## config.mk

```make
export PLATFORM = asap7
export DESIGN_NAME = round_sequencer
export DESIGN_NICKNAME = d
export VERILOG_FILES = /design/src/rtl/round_seq_pkg.sv /design/src/rtl/button_edge.sv /design/src/rtl/round_sequencer.sv
export SDC_FILE = /design/constraint.sdc
export NUM_CORES = 1
export LEC_CHECK = 0
export BUFFER_PORTS_ARGS = -buffer_cell BUFx2_ASAP7_75t_R
export CORE_MARGIN = 1
export CORE_UTILIZATION = 50
export CORNER = WC
export DETAILED_ROUTE_END_ITERATION = 10
export GPL_ROUTABILITY_DRIVEN = 1
export HOLD_SLACK_MARGIN = 15.0
export PLACE_DENSITY_LB_ADDON = 0.3
export SLEW_MARGIN = 20
export SYNTH_ARGS = -nofsm -noshare
export SYNTH_HDL_FRONTEND = slang
export SYNTH_SLANG_ARGS = --single-unit
```

## constraint.sdc

```tcl
# times in ps, capacitances in fF
create_clock -name clk -period 460 [get_ports clk]
set_input_delay 46 -clock clk [delete_from_list [all_inputs] [get_ports clk]]
set_output_delay 46 -clock clk [all_outputs]
set_load 1 [all_outputs]
```

## src/rtl/round_seq_pkg.sv

```systemverilog
// Shared types for the round sequencer: FSM state encoding and
// banner image numbers.
package round_seq_pkg;

    typedef enum logic [2:0] {
        S_IDLE,
        S_REGEN,
        S_COUNTDOWN,
        S_RUN,
        S_PAUSE,
        S_CLEARED,
        S_OVER
    } state_e;

    localparam int IMG_TITLE   = 0;
    localparam int IMG_PAUSE   = 1;
    localparam int IMG_CLEARED = 2;
    localparam int IMG_OVER    = 3;

endpackage

```

## src/rtl/button_edge.sv

```systemverilog
// Rising-edge detector for a level button. The history flop clears on
// reset, so a button held through reset release reads as a fresh press.
module button_edge (
    input  logic clk,
    input  logic arst_n,
    input  logic i_btn,
    output logic o_rise
);

    logic prev_q;
    logic prev_d;

    assign prev_d = i_btn;
    assign o_rise = i_btn & ~prev_q;

    always_ff @(posedge clk or negedge arst_n) begin
        if (!arst_n) begin
            prev_q <= 1'b0;
        end else begin
            prev_q <= prev_d;
        end
    end

endmodule

```

## src/rtl/round_sequencer.sv

```systemverilog
// Match/round sequencer: title, regeneration, countdown, run, pause and
// game-over banners. Define ROUND_SEQ_LIVES_EN to enable the lives counter.
module round_sequencer
    import round_seq_pkg::*;
#(
    parameter int TICK_CYCLES   = 25_000_000,
    parameter int COUNTDOWN_SEC = 3,
    parameter int LIVES         = 3,
    parameter int RATING_WIDTH  = 8,
    parameter int NUM_IMAGES    = 4
) (
    input  logic                          clk,
    input  logic                          arst_n,
    input  logic                          i_start,
    input  logic                          i_pause,
    input  logic                          i_win,
    input  logic                          i_lose,
    input  logic                          i_ready,
    output logic                          o_regenerate_level,
    output logic                          o_game_running,
    output logic [$clog2(NUM_IMAGES)-1:0] o_image_number,
    output logic [RATING_WIDTH-1:0]       o_rating,
    output logic [2:0]                    o_lives,
    output logic [3:0]                    o_countdown
);

    localparam int TW = (TICK_CYCLES > 1) ? $clog2(TICK_CYCLES) : 1;
    localparam int IW = $clog2(NUM_IMAGES);
    localparam logic [TW-1:0] TICK_LAST = TW'(TICK_CYCLES - 1);

    if (COUNTDOWN_SEC < 1 || COUNTDOWN_SEC > 15) begin : g_bad_countdown
        $error("COUNTDOWN_SEC must be 1..15");
    end
    if (LIVES < 1 || LIVES > 7) begin : g_bad_lives
        $error("LIVES must be 1..7");
    end

    state_e                  state_q, state_d;
    logic [TW-1:0]           tick_q, tick_d;
    logic [3:0]              cd_q, cd_d;
    logic [RATING_WIDTH-1:0] rating_q, rating_d;
    logic                    regen_q, regen_d;
    logic                    start_rise;
    logic                    pause_rise;
`ifdef ROUND_SEQ_LIVES_EN
    logic [2:0]              lives_q, lives_d;
`endif

    button_edge u_start_edge (
        .clk   (clk),
        .arst_n(arst_n),
        .i_btn (i_start),
        .o_rise(start_rise)
    );

    button_edge u_pause_edge (
        .clk   (clk),
        .arst_n(arst_n),
        .i_btn (i_pause),
        .o_rise(pause_rise)
    );

    always_ff @(posedge clk or negedge arst_n) begin
        if (!arst_n) begin
            state_q  <= S_IDLE;
            tick_q   <= '0;
            cd_q     <= '0;
            rating_q <= '0;
            regen_q  <= 1'b0;
`ifdef ROUND_SEQ_LIVES_EN
            lives_q  <= 3'(LIVES);
`endif
        end else begin
            state_q  <= state_d;
            tick_q   <= tick_d;
            cd_q     <= cd_d;
            rating_q <= rating_d;
            regen_q  <= regen_d;
`ifdef ROUND_SEQ_LIVES_EN
            lives_q  <= lives_d;
`endif
        end
    end

    always_comb begin
        state_d  = state_q;
        tick_d   = tick_q;
        cd_d     = cd_q;
        rating_d = rating_q;
`ifdef ROUND_SEQ_LIVES_EN
        lives_d  = lives_q;
`endif
        unique case (state_q)
            S_IDLE: begin
                if (start_rise) state_d = S_REGEN;
            end
            // regen_q marks the request cycle; ready is not trusted there
            S_REGEN: begin
                if (i_ready && !regen_q) begin
                    state_d = S_COUNTDOWN;
                    cd_d    = 4'(COUNTDOWN_SEC);
                    tick_d  = '0;
                end
            end
            S_COUNTDOWN: begin
                if (tick_q == TICK_LAST) begin
                    tick_d = '0;
                    cd_d   = cd_q - 4'd1;
                    if (cd_q == 4'd1) state_d = S_RUN;
                end else begin
                    tick_d = tick_q + 1'b1;
                end
            end
            S_RUN: begin
                if (i_lose) begin
`ifdef ROUND_SEQ_LIVES_EN
                    lives_d = lives_q - 3'd1;
                    state_d = (lives_q == 3'd1) ? S_OVER : S_REGEN;
`else
                    state_d = S_OVER;
`endif
                end else if (i_win) begin
                    if (rating_q != '1) rating_d = rating_q + 1'b1;
                    state_d = S_CLEARED;
                end else if (pause_rise) begin
                    state_d = S_PAUSE;
                end
            end
            S_PAUSE: begin
                if (pause_rise || start_rise) state_d = S_RUN;
            end
            S_CLEARED: begin
                if (start_rise) state_d = S_REGEN;
            end
            S_OVER: begin
                if (start_rise) begin
                    rating_d = '0;
`ifdef ROUND_SEQ_LIVES_EN
                    lives_d  = 3'(LIVES);
`endif
                    state_d  = S_REGEN;
                end
            end
            default: state_d = S_IDLE;
        endcase
        regen_d = (state_d == S_REGEN) && (state_q != S_REGEN);
    end

    always_comb begin
        o_game_running = 1'b0;
        o_image_number = IW'(IMG_TITLE);
        o_countdown    = 4'd0;
        unique case (state_q)
            S_RUN:       o_game_running = 1'b1;
            S_PAUSE:     o_image_number = IW'(IMG_PAUSE);
            S_CLEARED:   o_image_number = IW'(IMG_CLEARED);
            S_OVER:      o_image_number = IW'(IMG_OVER);
            S_COUNTDOWN: o_countdown    = cd_q;
            default:     ;
        endcase
    end

    assign o_regenerate_level = regen_q;
    assign o_rating           = rating_q;
`ifdef ROUND_SEQ_LIVES_EN
    assign o_lives            = lives_q;
`else
    assign o_lives            = 3'd0;
`endif

endmodule

```

# Word level (Yosys, flattened, before mapping)
# Index checks and enable logic that the tools add are counted.
[totals] ff_bits=43 inputBits=7 output_inout_bits=19 wordCells=65
[op_classes] add_sub_neg=3 n_eq_ne=17 mux=23 bitwise=4 n_reduce_logical=11
[ops] cell="$mux W25" count=2
[ops] cell="$pmux W25 S2" count=1
[ops] cell="$mux W8" count=4
[ops] cell="$add A25 B1 Y25 const B" count=1
[ops] cell="$eq A25 B25 Y1 const B" count=1
[ops] cell="$mux W3" count=8
[ops] cell="$pmux W8 S2" count=1
[ops] cell="$pmux W3 S5" count=1
[ops] cell="$mux W4" count=3
[ops] cell="$ne A2 B2 Y1 const B" count=6
[ops] cell="$eq A3 B3 Y1 const B" count=3
[ops] cell="$add A8 B1 Y8 const B" count=1
[ops] cell="$ne A8 B8 Y1 const B" count=1
[ops] cell="$pmux W4 S2" count=1
[ops] cell="$eq A3 B1 Y1 const B" count=2
[ops] cell="$eq A3 B2 Y1 const B" count=2
[ops] cell="$pmux W2 S3" count=1
[ops] cell="$reduce_and A5 Y1" count=1
[ops] cell="$eq A4 B1 Y1 const B" count=1
[ops] cell="$reduce_bool A2 Y1" count=2
[ops] cell="$sub A4 B1 Y4 const B" count=1
[ops] cell="$logic_not A3 Y1" count=1
[ops] cell="$ne A3 B1 Y1 const B" count=1
[ops] cell="$reduce_and A3 Y1" count=1
[ops] cell="other kinds (8)" count=11

# Longest topological paths before layout
# Gate-level depths: netlist of run 1.
[logic_depth] ltp_word=8 mapped_depth=8 ltp_nobuf=5

# By module
# Synthesis of run 1 repeated with hierarchy kept, for this count alone.
[unflattened] cells_unflattened=291 hier_area_um2=40.008
[by_module_without_submodules] mod="round_sequencer" instances=1 cells_per_inst=285 area_each_um2=38.870 seq_area_each_um2=15.542
[by_module_without_submodules] mod="button_edge" instances=2 cells_per_inst=3 area_each_um2=0.569 seq_area_each_um2=0.379

# Worst setup path before layout of run 1
# No wires, ideal clock.
[synth_timing] path_type="register -> register" start="register tick_q[0]" end="register tick_q[15]" setup_ps=10.6 arrival_ps=489.9 required_ps=449.4 slack_ps=-40.5 path_stages_with_launch=8 n_path_buf=2 period_less_slack_ps=500.5 path_cell_list="DFFASRHQNx1 OR4x1 BUFx6f OR5x1 OA31x2 OR2x6 OA211x2 BUFx6f"
[synth_between] elab_chain_len=3 elab_cells_between_ends=4 classes_between="1 x add/sub; 1 x eq/ne; 2 x mux"
[synth_rtl] element="start: declaration" line="round_sequencer.sv:39" rtl="logic [TW-1:0] tick_q, tick_d;"
[synth_rtl] element="start signal: assignment" line="round_sequencer.sv:75" rtl="tick_q <= tick_d;"
[synth_rtl] element="$add A25 B1 Y25 / $eq A25 B25 Y1 (equally long branches)" line="round_sequencer.sv:111, round_sequencer.sv:106"
[synth_rtl] element="$mux W25 *" line="round_sequencer.sv:106" rtl="if (tick_q == TICK_LAST) begin"
[synth_rtl] element="$pmux W25 S2 *" line="round_sequencer.sv:93" rtl="unique case (state_q)"
# Every way passes the cells marked *; elsewhere a longest branch is shown, timed or not.
# A chain may end at the register's enable or synchronous reset.

# Worst setup path in the final report of run 1
[layout_timing] start="register tick_q[3]" end="register tick_q[22]"
# The elaborated chain is that of the path after synthesis.

==> results of run 1 <==
-- worst min-delay path by stage --
stage                  from                             to  slack, ps  cells after the start
CTS                  arst_n         tick_q[19]$_DFFE_PN0P_         35                      4
finish               arst_n         tick_q[19]$_DFFE_PN0P_         33                      4
detailed placement  i_start  u_start_edge.prev_q$_DFF_PN0_         61                      1
floorplan            arst_n            cd_q[0]$_DFFE_PN0P_         18                      0
global route         arst_n         tick_q[18]$_DFFE_PN0P_         36                      4
global placement    i_start  u_start_edge.prev_q$_DFF_PN0_         60                      1
-- critical path, stage by stage, from the launching register on --
cell	delay [ps]
DFFASRHQNx1	113
OR4x1	75
OR5x1	87
OA31x2	63
OR2x6	55
OA211x2	55
-- placed cells by master, fill, tap and decap left out, types with 7 or more instances in the layout --
cell and n:
BUFx2 68, DFFASRHQNx1 43, TIEHIx1 43, INVx1 37, AO21x1 30, OR3x1 23
NAND2x1 14, OR4x1 14, AND2x2 12, OR2x2 12, AND3x1 12, OA21x2 11
OAI21x1 11, AND4x1 10, OR5x1 9, NOR2x1 8, OA211x2 7
-- repair_timing --
action                                  in CTS  in global routing
endpoints found under the setup margin       1                  4
pin swaps                                    0                  1
hold buffers                                10                  0
resized for setup                            1                  4
hold endpoints to repair                    24                  0
gates cloned                                 0                  0
-- per-layer routing --
layer  share of wire  GRT usage  routed length, um  up-vias
M7                 0          0                  0        -
M6                 0          0                  0        0
M5             0.031     0.0222                 26        0
M4             0.084     0.0191                 70       24
M3              0.50      0.166                414      184
M2              0.39      0.204                322     1811
M1                 -          -                  -     1253
-- metrics by stage --
| step | utilization | total power [W] |
|---|---|---|
| detailed placement | 0.598 | 0.000241 |
| global placement | 0.598 | 0.000240 |
| floorplan | - | 0.000204 |
| global route | 0.617 | 0.000304 |
| finish | 0.617 | 0.000292 |
| CTS | 0.616 | 0.000291 |
-- registers in the layout (all words and copies together), names as in the netlist --
| register | count |
|---|---|
| tick_q | 25 |
| u_start_edge.prev_q | 1 |
| cd_q | 4 |
| o_rating | 8 |
| state_q | 3 |
| o_regenerate_level | 1 |
| u_pause_edge.prev_q | 1 |
-- area by class of cell --
| cell class | instances | share of cell area |
|---|---|---|
| multi-input combinational | 208 | 0.435 |
| sequential | 43 | 0.329 |
| timing repair buffer | 69 | 0.106 |
| tie | 46 | 0.0406 |
| tap | 66 | 0.0388 |
| inverter | 39 | 0.0350 |
| clock buffer | 7 | 0.0150 |
| clock inverter | 1 | 0.00147 |
-- power by group --
group / switching, W / internal (W)
combinational: 0.0000857 / 0.0000662
clock: 0.0000277 / 0.0000224
sequential: 0.0000107 / 0.0000787
total: 0.000124 / 0.000167
-- logic make-up (layout without fill, tap and decap cells) --
kind of cell,Yosys count,in the layout
xor gates and xnor gates,2,2
other,2,46
DFF,43,43
and+or+nand+nor,132,132
AOI/OAI and AO/OA,74,74
buffers and inverters,57,116
==> impl_metrics.py, run 1 <==
metrics = {
    "synth": {
        "ys_ff_latch": 43,
        "postSynthAreaPerCell_um2": 0.133,
        "synthSimpleGateAreaFrac": 0.311,
        "synth_comb_area_leader": "simple AND/OR/NAND/NOR gates",
        "synth.largest_area_cell": "DFFASRHQNx1",
        "synthCells": 310,
        "synth_top_area_frac": 0.396,
        "async_flop_share": 1.00,
        "synth-adder-area-share": 0,
        "synth.most_common_cell": "DFFASRHQNx1",
        "synthTopCellsByArea": "DFFASRHQNx1 (40%), AO21x1 (6.4%), OR3x1 (5.1%), INVx1 (4.1%), OR4x1 (3.5%)",
        "synth_cell_types": 33,
        "yosysWarnings": 1,
        "synth-xor-area-share": 0.00780,
        "ys.flop_type": "DFFASRHQNx1",
        "synth_compound_area_frac": 0.204,
        "synthesis.area_um2": 41.1,
        "ys_seq_area_frac": 0.396,
        "synthTopCellsByCount": "DFFASRHQNx1 (43), INVx1 (39), AO21x1 (30), OR3x1 (24), BUFx2 (15)",
    },
    "floorplanning": {
        "row_count": 33,
        "die_w_um": 11.1,
        "num_io_pins": 26,
        "coreArea_um2": 80.4,
        "die_area_um2": 123,
        "start_util": 0.512,
        "die_y_um": 11.1,
    },
    "cells_and_area": {
        "fillers": 458,
        "finalInstanceArea_um2": 49.6,
        "fin_cells": 479,
        "multi_input_area_um2": 21.5,
        "fin_nets": 419,
        "syn_to_final_growth_pct": 20.4,
        "regArea_um2": 16.3,
        "drive_above_1_share": 0.339,
        "diodes": 0,
    },
    "timing": {
        "max_freq_mhz": 2210,
        "min_period_ps": 453,
        "finalSetupTns_ps": 0,
        "slew_viol_final": 0,
        "fin_skew_ps": 9.23,
        "setup_violations": 0,
        "rsz0062_at_grt": "no",
        "layout_worst_path_cycle_share": 0.985,
        "hold_ws_ps": 32.9,
        "setup_slack_ps": 6.92,
        "finalHoldViolCount": 0,
        "relSlewSlack": 0.568,
        "tightest_slew_ps": 138,
    },
    "place": {
        "pre_cts_ws_ps": 23.0,
        "dp_hpwl_um": 635,
        "numPortBuffers": 22,
        "placed_area_um2": 48.0,
        "dp_cells": 462,
        "place_congestion": 0.572,
    },
    "critical_path": {
        "reg2reg_from": "tick_q[3]$_DFFE_PN0P_",
        "cp-end-kind": "flop",
        "path_class": "flop to flop",
        "reg2regPathDepth": 5,
        "worst_setup_path_start_kind": "flop",
        "cp-endpoint": "tick_q[22]$_DFFE_PN0P_",
        "cp.arrival_ps": 532,
        "r2r-end": "tick_q[22]$_DFFE_PN0P_",
        "critPathRequiredTime_ps": 538,
        "startpoint": "tick_q[3]$_DFFE_PN0P_",
        "crit_fanout": 9,
        "reg2reg_slack_ps": 7,
    },
    "pwr": {
        "p_per_area_nw_per_um2": 5890,
        "vdd_drop_max_mv": 2.30,
        "leakagePower_nw": 528,
    },
    "global_routing": {
        "grt_overflow_total": 0,
        "grt_max_degree": 23,
        "grt_first_pass_wirelength_um": 1360,
        "grt_util_all_layers": 0.0841,
        "grt_pass1_vias": 2976,
    },
    "detailed_routing": {
        "drt_wl_total_um": 833,
        "drc": 0,
        "dr.pass1.iters": 4,
        "vias": 3272,
        "drt_iter0_drc": 74,
        "postRouteAntennaNets": 0,
        "routedWlPerCell_um": 1.74,
        "via_per_inst": 6.83,
    },
    "clock_network": {
        "clk_pin_slew_ps": 58,
        "cts-root-buf": "BUFx2",
        "worstSkewPairLatency_ps": 83,
        "tritoncts": "built",
        "clk_path_buf_depth": 2,
        "cts_sinks": 43,
        "post_cts.repair.setup_buffers": 0,
        "cts_buffers": 5,
        "htreeDepth": 2,
    },
    "flow_run": {
        "maxCapViolCount": 0,
    },
    "hold_path": {
        "hp-class": "input port to asynchronous set/reset pin",
    },
    "status": {
        "status": "completed",
    },
}
Power figures use the tool's default switching activity.
==> run 2, diff against run 1 <==
--- a/config.mk
+++ b/config.mk
@@ -6,13 +6,17 @@
 export NUM_CORES = 1
 export LEC_CHECK = 0
 export BUFFER_PORTS_ARGS = -buffer_cell BUFx2_ASAP7_75t_R
+export CELL_PAD_IN_SITES_DETAIL_PLACEMENT = 2
+export CELL_PAD_IN_SITES_GLOBAL_PLACEMENT = 2
+export CORE_ASPECT_RATIO = 0.8
 export CORE_MARGIN = 1
-export CORE_UTILIZATION = 50
+export CORE_UTILIZATION = 36
 export CORNER = WC
 export DETAILED_ROUTE_END_ITERATION = 10
 export GPL_ROUTABILITY_DRIVEN = 1
 export HOLD_SLACK_MARGIN = 15.0
 export PLACE_DENSITY_LB_ADDON = 0.3
+export SKIP_CTS_REPAIR_TIMING = 1
 export SLEW_MARGIN = 20
 export SYNTH_ARGS = -nofsm -noshare
 export SYNTH_HDL_FRONTEND = slang
==> impl_metrics.py, run 2 (same netlist as run 1, synthesis figures left out) <==
metrics = {
    "global_routing": {
        "grt_overflow_total": 0,
        "grt_first_pass_wirelength_um": 1590,
        "grt_util_all_layers": 0.0758,
        "grt_max_degree": 31,
        "grt_pass1_vias": 3125,
    },
    "timing": {
        "rsz0062_at_grt": "no",
        "finalHoldViolCount": 0,
        "fin_skew_ps": 7.35,
        "relSlewSlack": 0.300,
        "slew_viol_final": 0,
        "tightest_slew_ps": 224,
        "setup_violations": 0,
        "min_period_ps": 449,
        "layout_worst_path_cycle_share": 0.976,
        "max_freq_mhz": 2230,
        "hold_ws_ps": 17.7,
    },
    "critical_path": {
        "crit_fanout": 9,
        "r2r-end": "tick_q[22]$_DFFE_PN0P_",
        "cp.arrival_ps": 524,
        "worst_setup_path_start_kind": "flop",
        "startpoint": "tick_q[13]$_DFFE_PN0P_",
        "reg2regPathDepth": 5,
        "path_class": "flop to flop",
        "critPathRequiredTime_ps": 535,
        "reg2reg_from": "tick_q[13]$_DFFE_PN0P_",
        "cp-end-kind": "flop",
        "reg2reg_slack_ps": 11,
        "cp-endpoint": "tick_q[22]$_DFFE_PN0P_",
    },
    "cells_and_area": {
        "fin_cells": 483,
        "fin_nets": 419,
        "layout_commonest_cell": "BUFx2",
        "drive_above_1_share": 0.339,
        "finalInstanceArea_um2": 49.7,
        "largest_register": "tick_q",
        "syn_to_final_growth_pct": 20.7,
        "diodes": 0,
        "final_cell_mix": "BUFx2 (65), DFFASRHQNx1 (43), TIEHIx1 (43)",
        "largest_reg_flops": 25,
    },
    "detailed_routing": {
        "route.m4.wl_um": 54,
        "top_layer_used": "M5",
        "vias": 3302,
        "drt_iter0_drc": 50,
        "postRouteAntennaNets": 0,
        "drc": 0,
        "drt_wl_total_um": 1000,
        "routedWlPerCell_um": 2.07,
        "dr.pass1.iters": 4,
        "dr_wl_m3_um": 469,
        "wl_m2_um": 459,
        "via_per_inst": 6.84,
    },
    "clock_network": {
        "worstSkewPairLatency_ps": 84,
        "htreeDepth": 2,
        "clk_pin_slew_ps": 41,
        "cts_sinks": 43,
        "clk_path_buf_depth": 2,
        "cts_buffers": 5,
        "tritoncts": "built",
        "cts-root-buf": "BUFx4",
    },
    "hold_path": {
        "hp-class": "input port to flop",
    },
    "place": {
        "numPortBuffers": 22,
        "placed_area_um2": 48.2,
        "dp_hpwl_um": 775,
        "place_congestion": 0.580,
        "dp_cells": 469,
    },
    "floorplanning": {
        "die_y_um": 11.6,
        "start_util": 0.366,
        "die_area_um2": 161,
        "row_count": 35,
        "die_w_um": 14.0,
        "num_io_pins": 26,
        "coreArea_um2": 112,
    },
    "flow_run": {
        "maxCapViolCount": 0,
    },
    "pwr": {
        "p_per_area_nw_per_um2": 6100,
        "vdd_drop_max_mv": 1.85,
        "leakagePower_nw": 526,
        "total_power_w": 0.000303,
    },
    "status": {
        "status": "completed",
    },
}
[run 2: cell count changes in the layout (fill, tap and decap cells not counted)]
| cell | before | now |
|---|---|---|
| BUFx4 | 0 | 5 |
| BUFx2 | 68 | 65 |
| BUFx6f | 2 | 0 |
| INVx1 | 37 | 38 |
| INVx2 | 2 | 1 |
| OR4x1 | 14 | 13 |
| OR4x2 | 2 | 3 |
[run 2: worst min path at each step]
stage / startpoint / cells past startpoint / slack, ps / endpoint
after floorplan: arst_n / 0 / 18 / cd_q[0]$_DFFE_PN0P_
after global placement: i_pause / 1 / 61 / u_pause_edge.prev_q$_DFF_PN0_
after detailed placement: i_start / 1 / 61 / u_start_edge.prev_q$_DFF_PN0_
after CTS: i_start / 1 / -37 / u_start_edge.prev_q$_DFF_PN0_
after global routing: i_start / 3 / 17 / u_start_edge.prev_q$_DFF_PN0_
final: i_start / 3 / 18 / u_start_edge.prev_q$_DFF_PN0_
[run 2: stage by stage]
stage | setup slack [ps] | TNS, ps | utilization
after CTS | 2.98 | 0 | 0.438
after detailed placement | 14.8 | 0 | 0.429
after global placement | 13.6 | 0 | 0.429
final | 11.1 | 0 | 0.442
after floorplan | -36.4 | -126 | -
after global routing | 0.335 | 0 | 0.442
[run 2: worst max-delay path: stages (launching register included)]
cell and delay (ps):
DFFASRHQNx1 125, OR2x2 51, OR5x1 88, OA31x2 64, OR2x6 55, OA211x2 56
[run 2: power by group]
| part | switching (W) | internal, W |
|---|---|---|
| clock | 0.0000287 | 0.0000289 |
| combinational | 0.0000864 | 0.0000675 |
| sequential | 0.0000120 | 0.0000788 |
[run 2: area by class of cell]
cell class,count,area (um2)
Inverter,39,1.72
Tap cell,70,2.04
Timing Repair Buffer,69,5.09
Tie cell,46,2.01
Fill cell,737,62.6
Clock inverter,1,0.0729
Multi-Input combinational cell,208,21.5
Clock buffer,7,0.889
Sequential cell,43,16.3
[run 2: metal layers]
layer	vias to the layer above	track usage
M1	1253	-
M2	1897	0.196
M3	134	0.143
M4	18	0.0167
M5	0	0.0144
M6	0	0
M7	-	0
==> run 3, diff against run 2 <==
--- a/config.mk
+++ b/config.mk
@@ -5,12 +5,13 @@
 export SDC_FILE = /design/constraint.sdc
 export NUM_CORES = 1
 export LEC_CHECK = 0
+export ABC_AREA = 1
 export BUFFER_PORTS_ARGS = -buffer_cell BUFx2_ASAP7_75t_R
-export CELL_PAD_IN_SITES_DETAIL_PLACEMENT = 2
-export CELL_PAD_IN_SITES_GLOBAL_PLACEMENT = 2
+export CELL_PAD_IN_SITES_DETAIL_PLACEMENT = 1
+export CELL_PAD_IN_SITES_GLOBAL_PLACEMENT = 1
 export CORE_ASPECT_RATIO = 0.8
 export CORE_MARGIN = 1
-export CORE_UTILIZATION = 36
+export CORE_UTILIZATION = 45
 export CORNER = WC
 export DETAILED_ROUTE_END_ITERATION = 10
 export GPL_ROUTABILITY_DRIVEN = 1
==> impl_metrics.py, run 3 <==
metrics = {
    "global_routing": {
        "grt_max_degree": 28,
        "grt_util_all_layers": 0.0798,
        "grt_pass1_vias": 3212,
        "grt_first_pass_wirelength_um": 1630,
        "grt_overflow_total": 0,
    },
    "detailed_routing": {
        "route.m4.wl_um": 67,
        "via_per_inst": 6.47,
        "drt_iter0_drc": 22,
        "drc": 0,
        "vias": 3463,
        "drt_wl_total_um": 1010,
        "postRouteAntennaNets": 0,
        "dr_wl_m3_um": 463,
        "routedWlPerCell_um": 1.88,
        "wl_m2_um": 455,
        "dr.pass1.iters": 3,
    },
    "cells_and_area": {
        "largest_reg_flops": 25,
        "fin_cells": 535,
        "diodes": 0,
        "drive_above_1_share": 0.246,
        "syn_to_final_growth_pct": 13.0,
        "finalInstanceArea_um2": 57.2,
        "largest_register": "tick_q",
        "final_cell_mix": "NAND2x1 (61), NOR2x1 (53), INVx1 (46)",
        "fin_nets": 475,
        "layout_commonest_cell": "NAND2x1",
    },
    "place": {
        "dp_hpwl_um": 816,
        "dp_cells": 521,
        "numPortBuffers": 22,
        "place_congestion": 0.578,
        "placed_area_um2": 55.9,
        "pre_cts_ws_ps": 30.3,
    },
    "floorplanning": {
        "die_y_um": 11.5,
        "die_w_um": 13.9,
        "coreArea_um2": 109,
        "num_io_pins": 26,
        "row_count": 34,
        "start_util": 0.466,
        "die_area_um2": 159,
    },
    "critical_path": {
        "r2r-end": "tick_q[5]$_DFFE_PN0P_",
        "reg2reg_from": "state_q[0]$_DFF_PN0_",
        "crit_path_top_delay_cell": "DFFASRHQNx1",
        "path_class": "flop to output pin",
        "worstPathCellList": "BUFx2 -> INVx3 -> AO21x1 -> NOR2x1 -> BUFx2",
        "worst_setup_path_start_kind": "flop",
        "cp.arrival_ps": 392,
        "reg2reg_slack_ps": 24,
        "crit_fanout": 5,
        "crit_top_cell": "BUFx2",
        "critPathRequiredTime_ps": 414,
        "reg2regPathDepth": 8,
        "cp-end-kind": "output pin",
        "critPathMaxStageDelay_ps": 126,
    },
    "timing": {
        "setup_slack_ps": 22.1,
        "hold_ws_ps": 18.1,
        "finalHoldViolCount": 0,
        "slew_viol_final": 0,
        "relSlewSlack": 0.367,
        "fin_skew_ps": 6.61,
        "finalSetupTns_ps": 0,
        "rsz0062_at_grt": "no",
        "layout_worst_path_cycle_share": 0.952,
        "min_period_ps": 438,
        "tightest_slew_ps": 203,
        "setup_violations": 0,
        "max_freq_mhz": 2280,
    },
    "pwr": {
        "pwr-share-seq": 0.339,
        "power.switching_w": 0.000235,
        "clkPwrFrac": 0.089,
        "p_per_area_nw_per_um2": 8550,
        "power_switching_share": 0.480,
        "vdd_drop_max_mv": 2.68,
        "combPwrFrac": 0.572,
        "leakagePower_nw": 546,
        "p_int_w": 0.000253,
    },
    "synth": {
        "synthCells": 380,
        "synth.most_common_cell": "NAND2x1",
        "ys_ff_latch": 43,
        "async_flop_share": 1.00,
        "synthTopCellsByArea": "DFFASRHQNx1 (32%), NAND2x1 (11%), NOR2x1 (9.2%), OAI21x1 (5.8%), NAND3x1 (5.1%)",
        "synth.largest_area_cell": "DFFASRHQNx1",
        "ys_seq_area_frac": 0.322,
        "synthesis.area_um2": 50.6,
        "synth_top_area_frac": 0.322,
        "ys.flop_type": "DFFASRHQNx1",
        "synth_cell_types": 33,
        "yosysWarnings": 1,
        "postSynthAreaPerCell_um2": 0.133,
        "synthTopCellsByCount": "NAND2x1 (61), NOR2x1 (53), INVx1 (46), DFFASRHQNx1 (43), OAI21x1 (25)",
    },
    "clock_network": {
        "tritoncts": "built",
        "clk_pin_slew_ps": 35,
        "cts_sinks": 43,
        "worstSkewPairLatency_ps": 82,
        "cts-root-buf": "BUFx4",
        "clk_path_buf_depth": 2,
        "htreeDepth": 2,
        "cts_buffers": 5,
    },
    "flow_run": {
        "maxCapViolCount": 0,
    },
    "status": {
        "status": "completed",
    },
    "hold_path": {
        "hp-class": "input port to asynchronous set/reset pin",
    },
}
-- run 3: metrics by stage --
| stage | power [W] | util |
|---|---|---|
| final | 0.000489 | 0.527 |
| after global placement | 0.000441 | 0.515 |
| after CTS | 0.000489 | 0.521 |
| after global routing | 0.000512 | 0.527 |
| after floorplan | 0.000412 | - |
| after detailed placement | 0.000445 | 0.515 |
-- run 3: worst max-delay path: cells and delay by family (launching register included) --
family	cells	cell delay, ps
compound gates	1	39
simple gates	1	26
flops	1	126
buf+inv	3	119
-- run 3: cell type report --
class	count	area [um2]
Fill cell	788	51.4
Inverter	56	2.70
Tie cell	46	2.01
Clock buffer	6	0.583
Sequential cell	43	16.3
Timing Repair Buffer	48	3.69
Multi-Input combinational cell	268	29.9
Tap cell	68	1.98
-- run 3: cells by family after synthesis --
| kind of cell | share of synthesized area |
|---|---|
| other | 0.00173 |
| DFF | 0.322 |
| xor gates and xnor gates | 0.0380 |
| buffers and inverters | 0.0853 |
| and+or+nand+nor | 0.405 |
| AOI/OAI and AO/OA | 0.148 |
-- run 3: power by group through the flow --
| stage | Clock, W | Combinational, W | Sequential [W] |
|---|---|---|---|
| global placement | 0 | 0.000273 | 0.000168 |
| detailed placement | 0 | 0.000277 | 0.000169 |
| global route | 0.0000469 | 0.000296 | 0.000169 |
| CTS | 0.0000444 | 0.000278 | 0.000166 |
| floorplan | 0 | 0.000248 | 0.000165 |
| finish | 0.0000433 | 0.000280 | 0.000166 |
-- run 3: how the worst max path moves through the flow --
stage | startpoint | end | slack [ps] | cells after the start
4_1_cts | state_q[0]$_DFF_PN0_ | o_countdown[0] | 4 | 4
5_1_grt | tick_q[21]$_DFFE_PN0P_ | cd_q[0]$_DFFE_PN0P_ | 9 | 10
3_5_place_dp | state_q[2]$_DFF_PN0_ | tick_q[21]$_DFFE_PN0P_ | 30 | 8
6_report | state_q[0]$_DFF_PN0_ | o_image_number[1] | 22 | 5
3_3_place_gp | state_q[2]$_DFF_PN0_ | tick_q[23]$_DFFE_PN0P_ | 38 | 8
2_1_floorplan | state_q[2]$_DFF_PN0_ | tick_q[2]$_DFFE_PN0P_ | 35 | 6
-- run 3: layer usage --
layer / vias to the layer above / part of all wire / global-route usage
M7: - / 0 / 0
M6: 0 / 0 / 0
M5: 0 / 0.019 / 0.0160
M4: 21 / 0.067 / 0.0184
M3: 136 / 0.46 / 0.144
M2: 1979 / 0.45 / 0.213
M1: 1327 / - / -
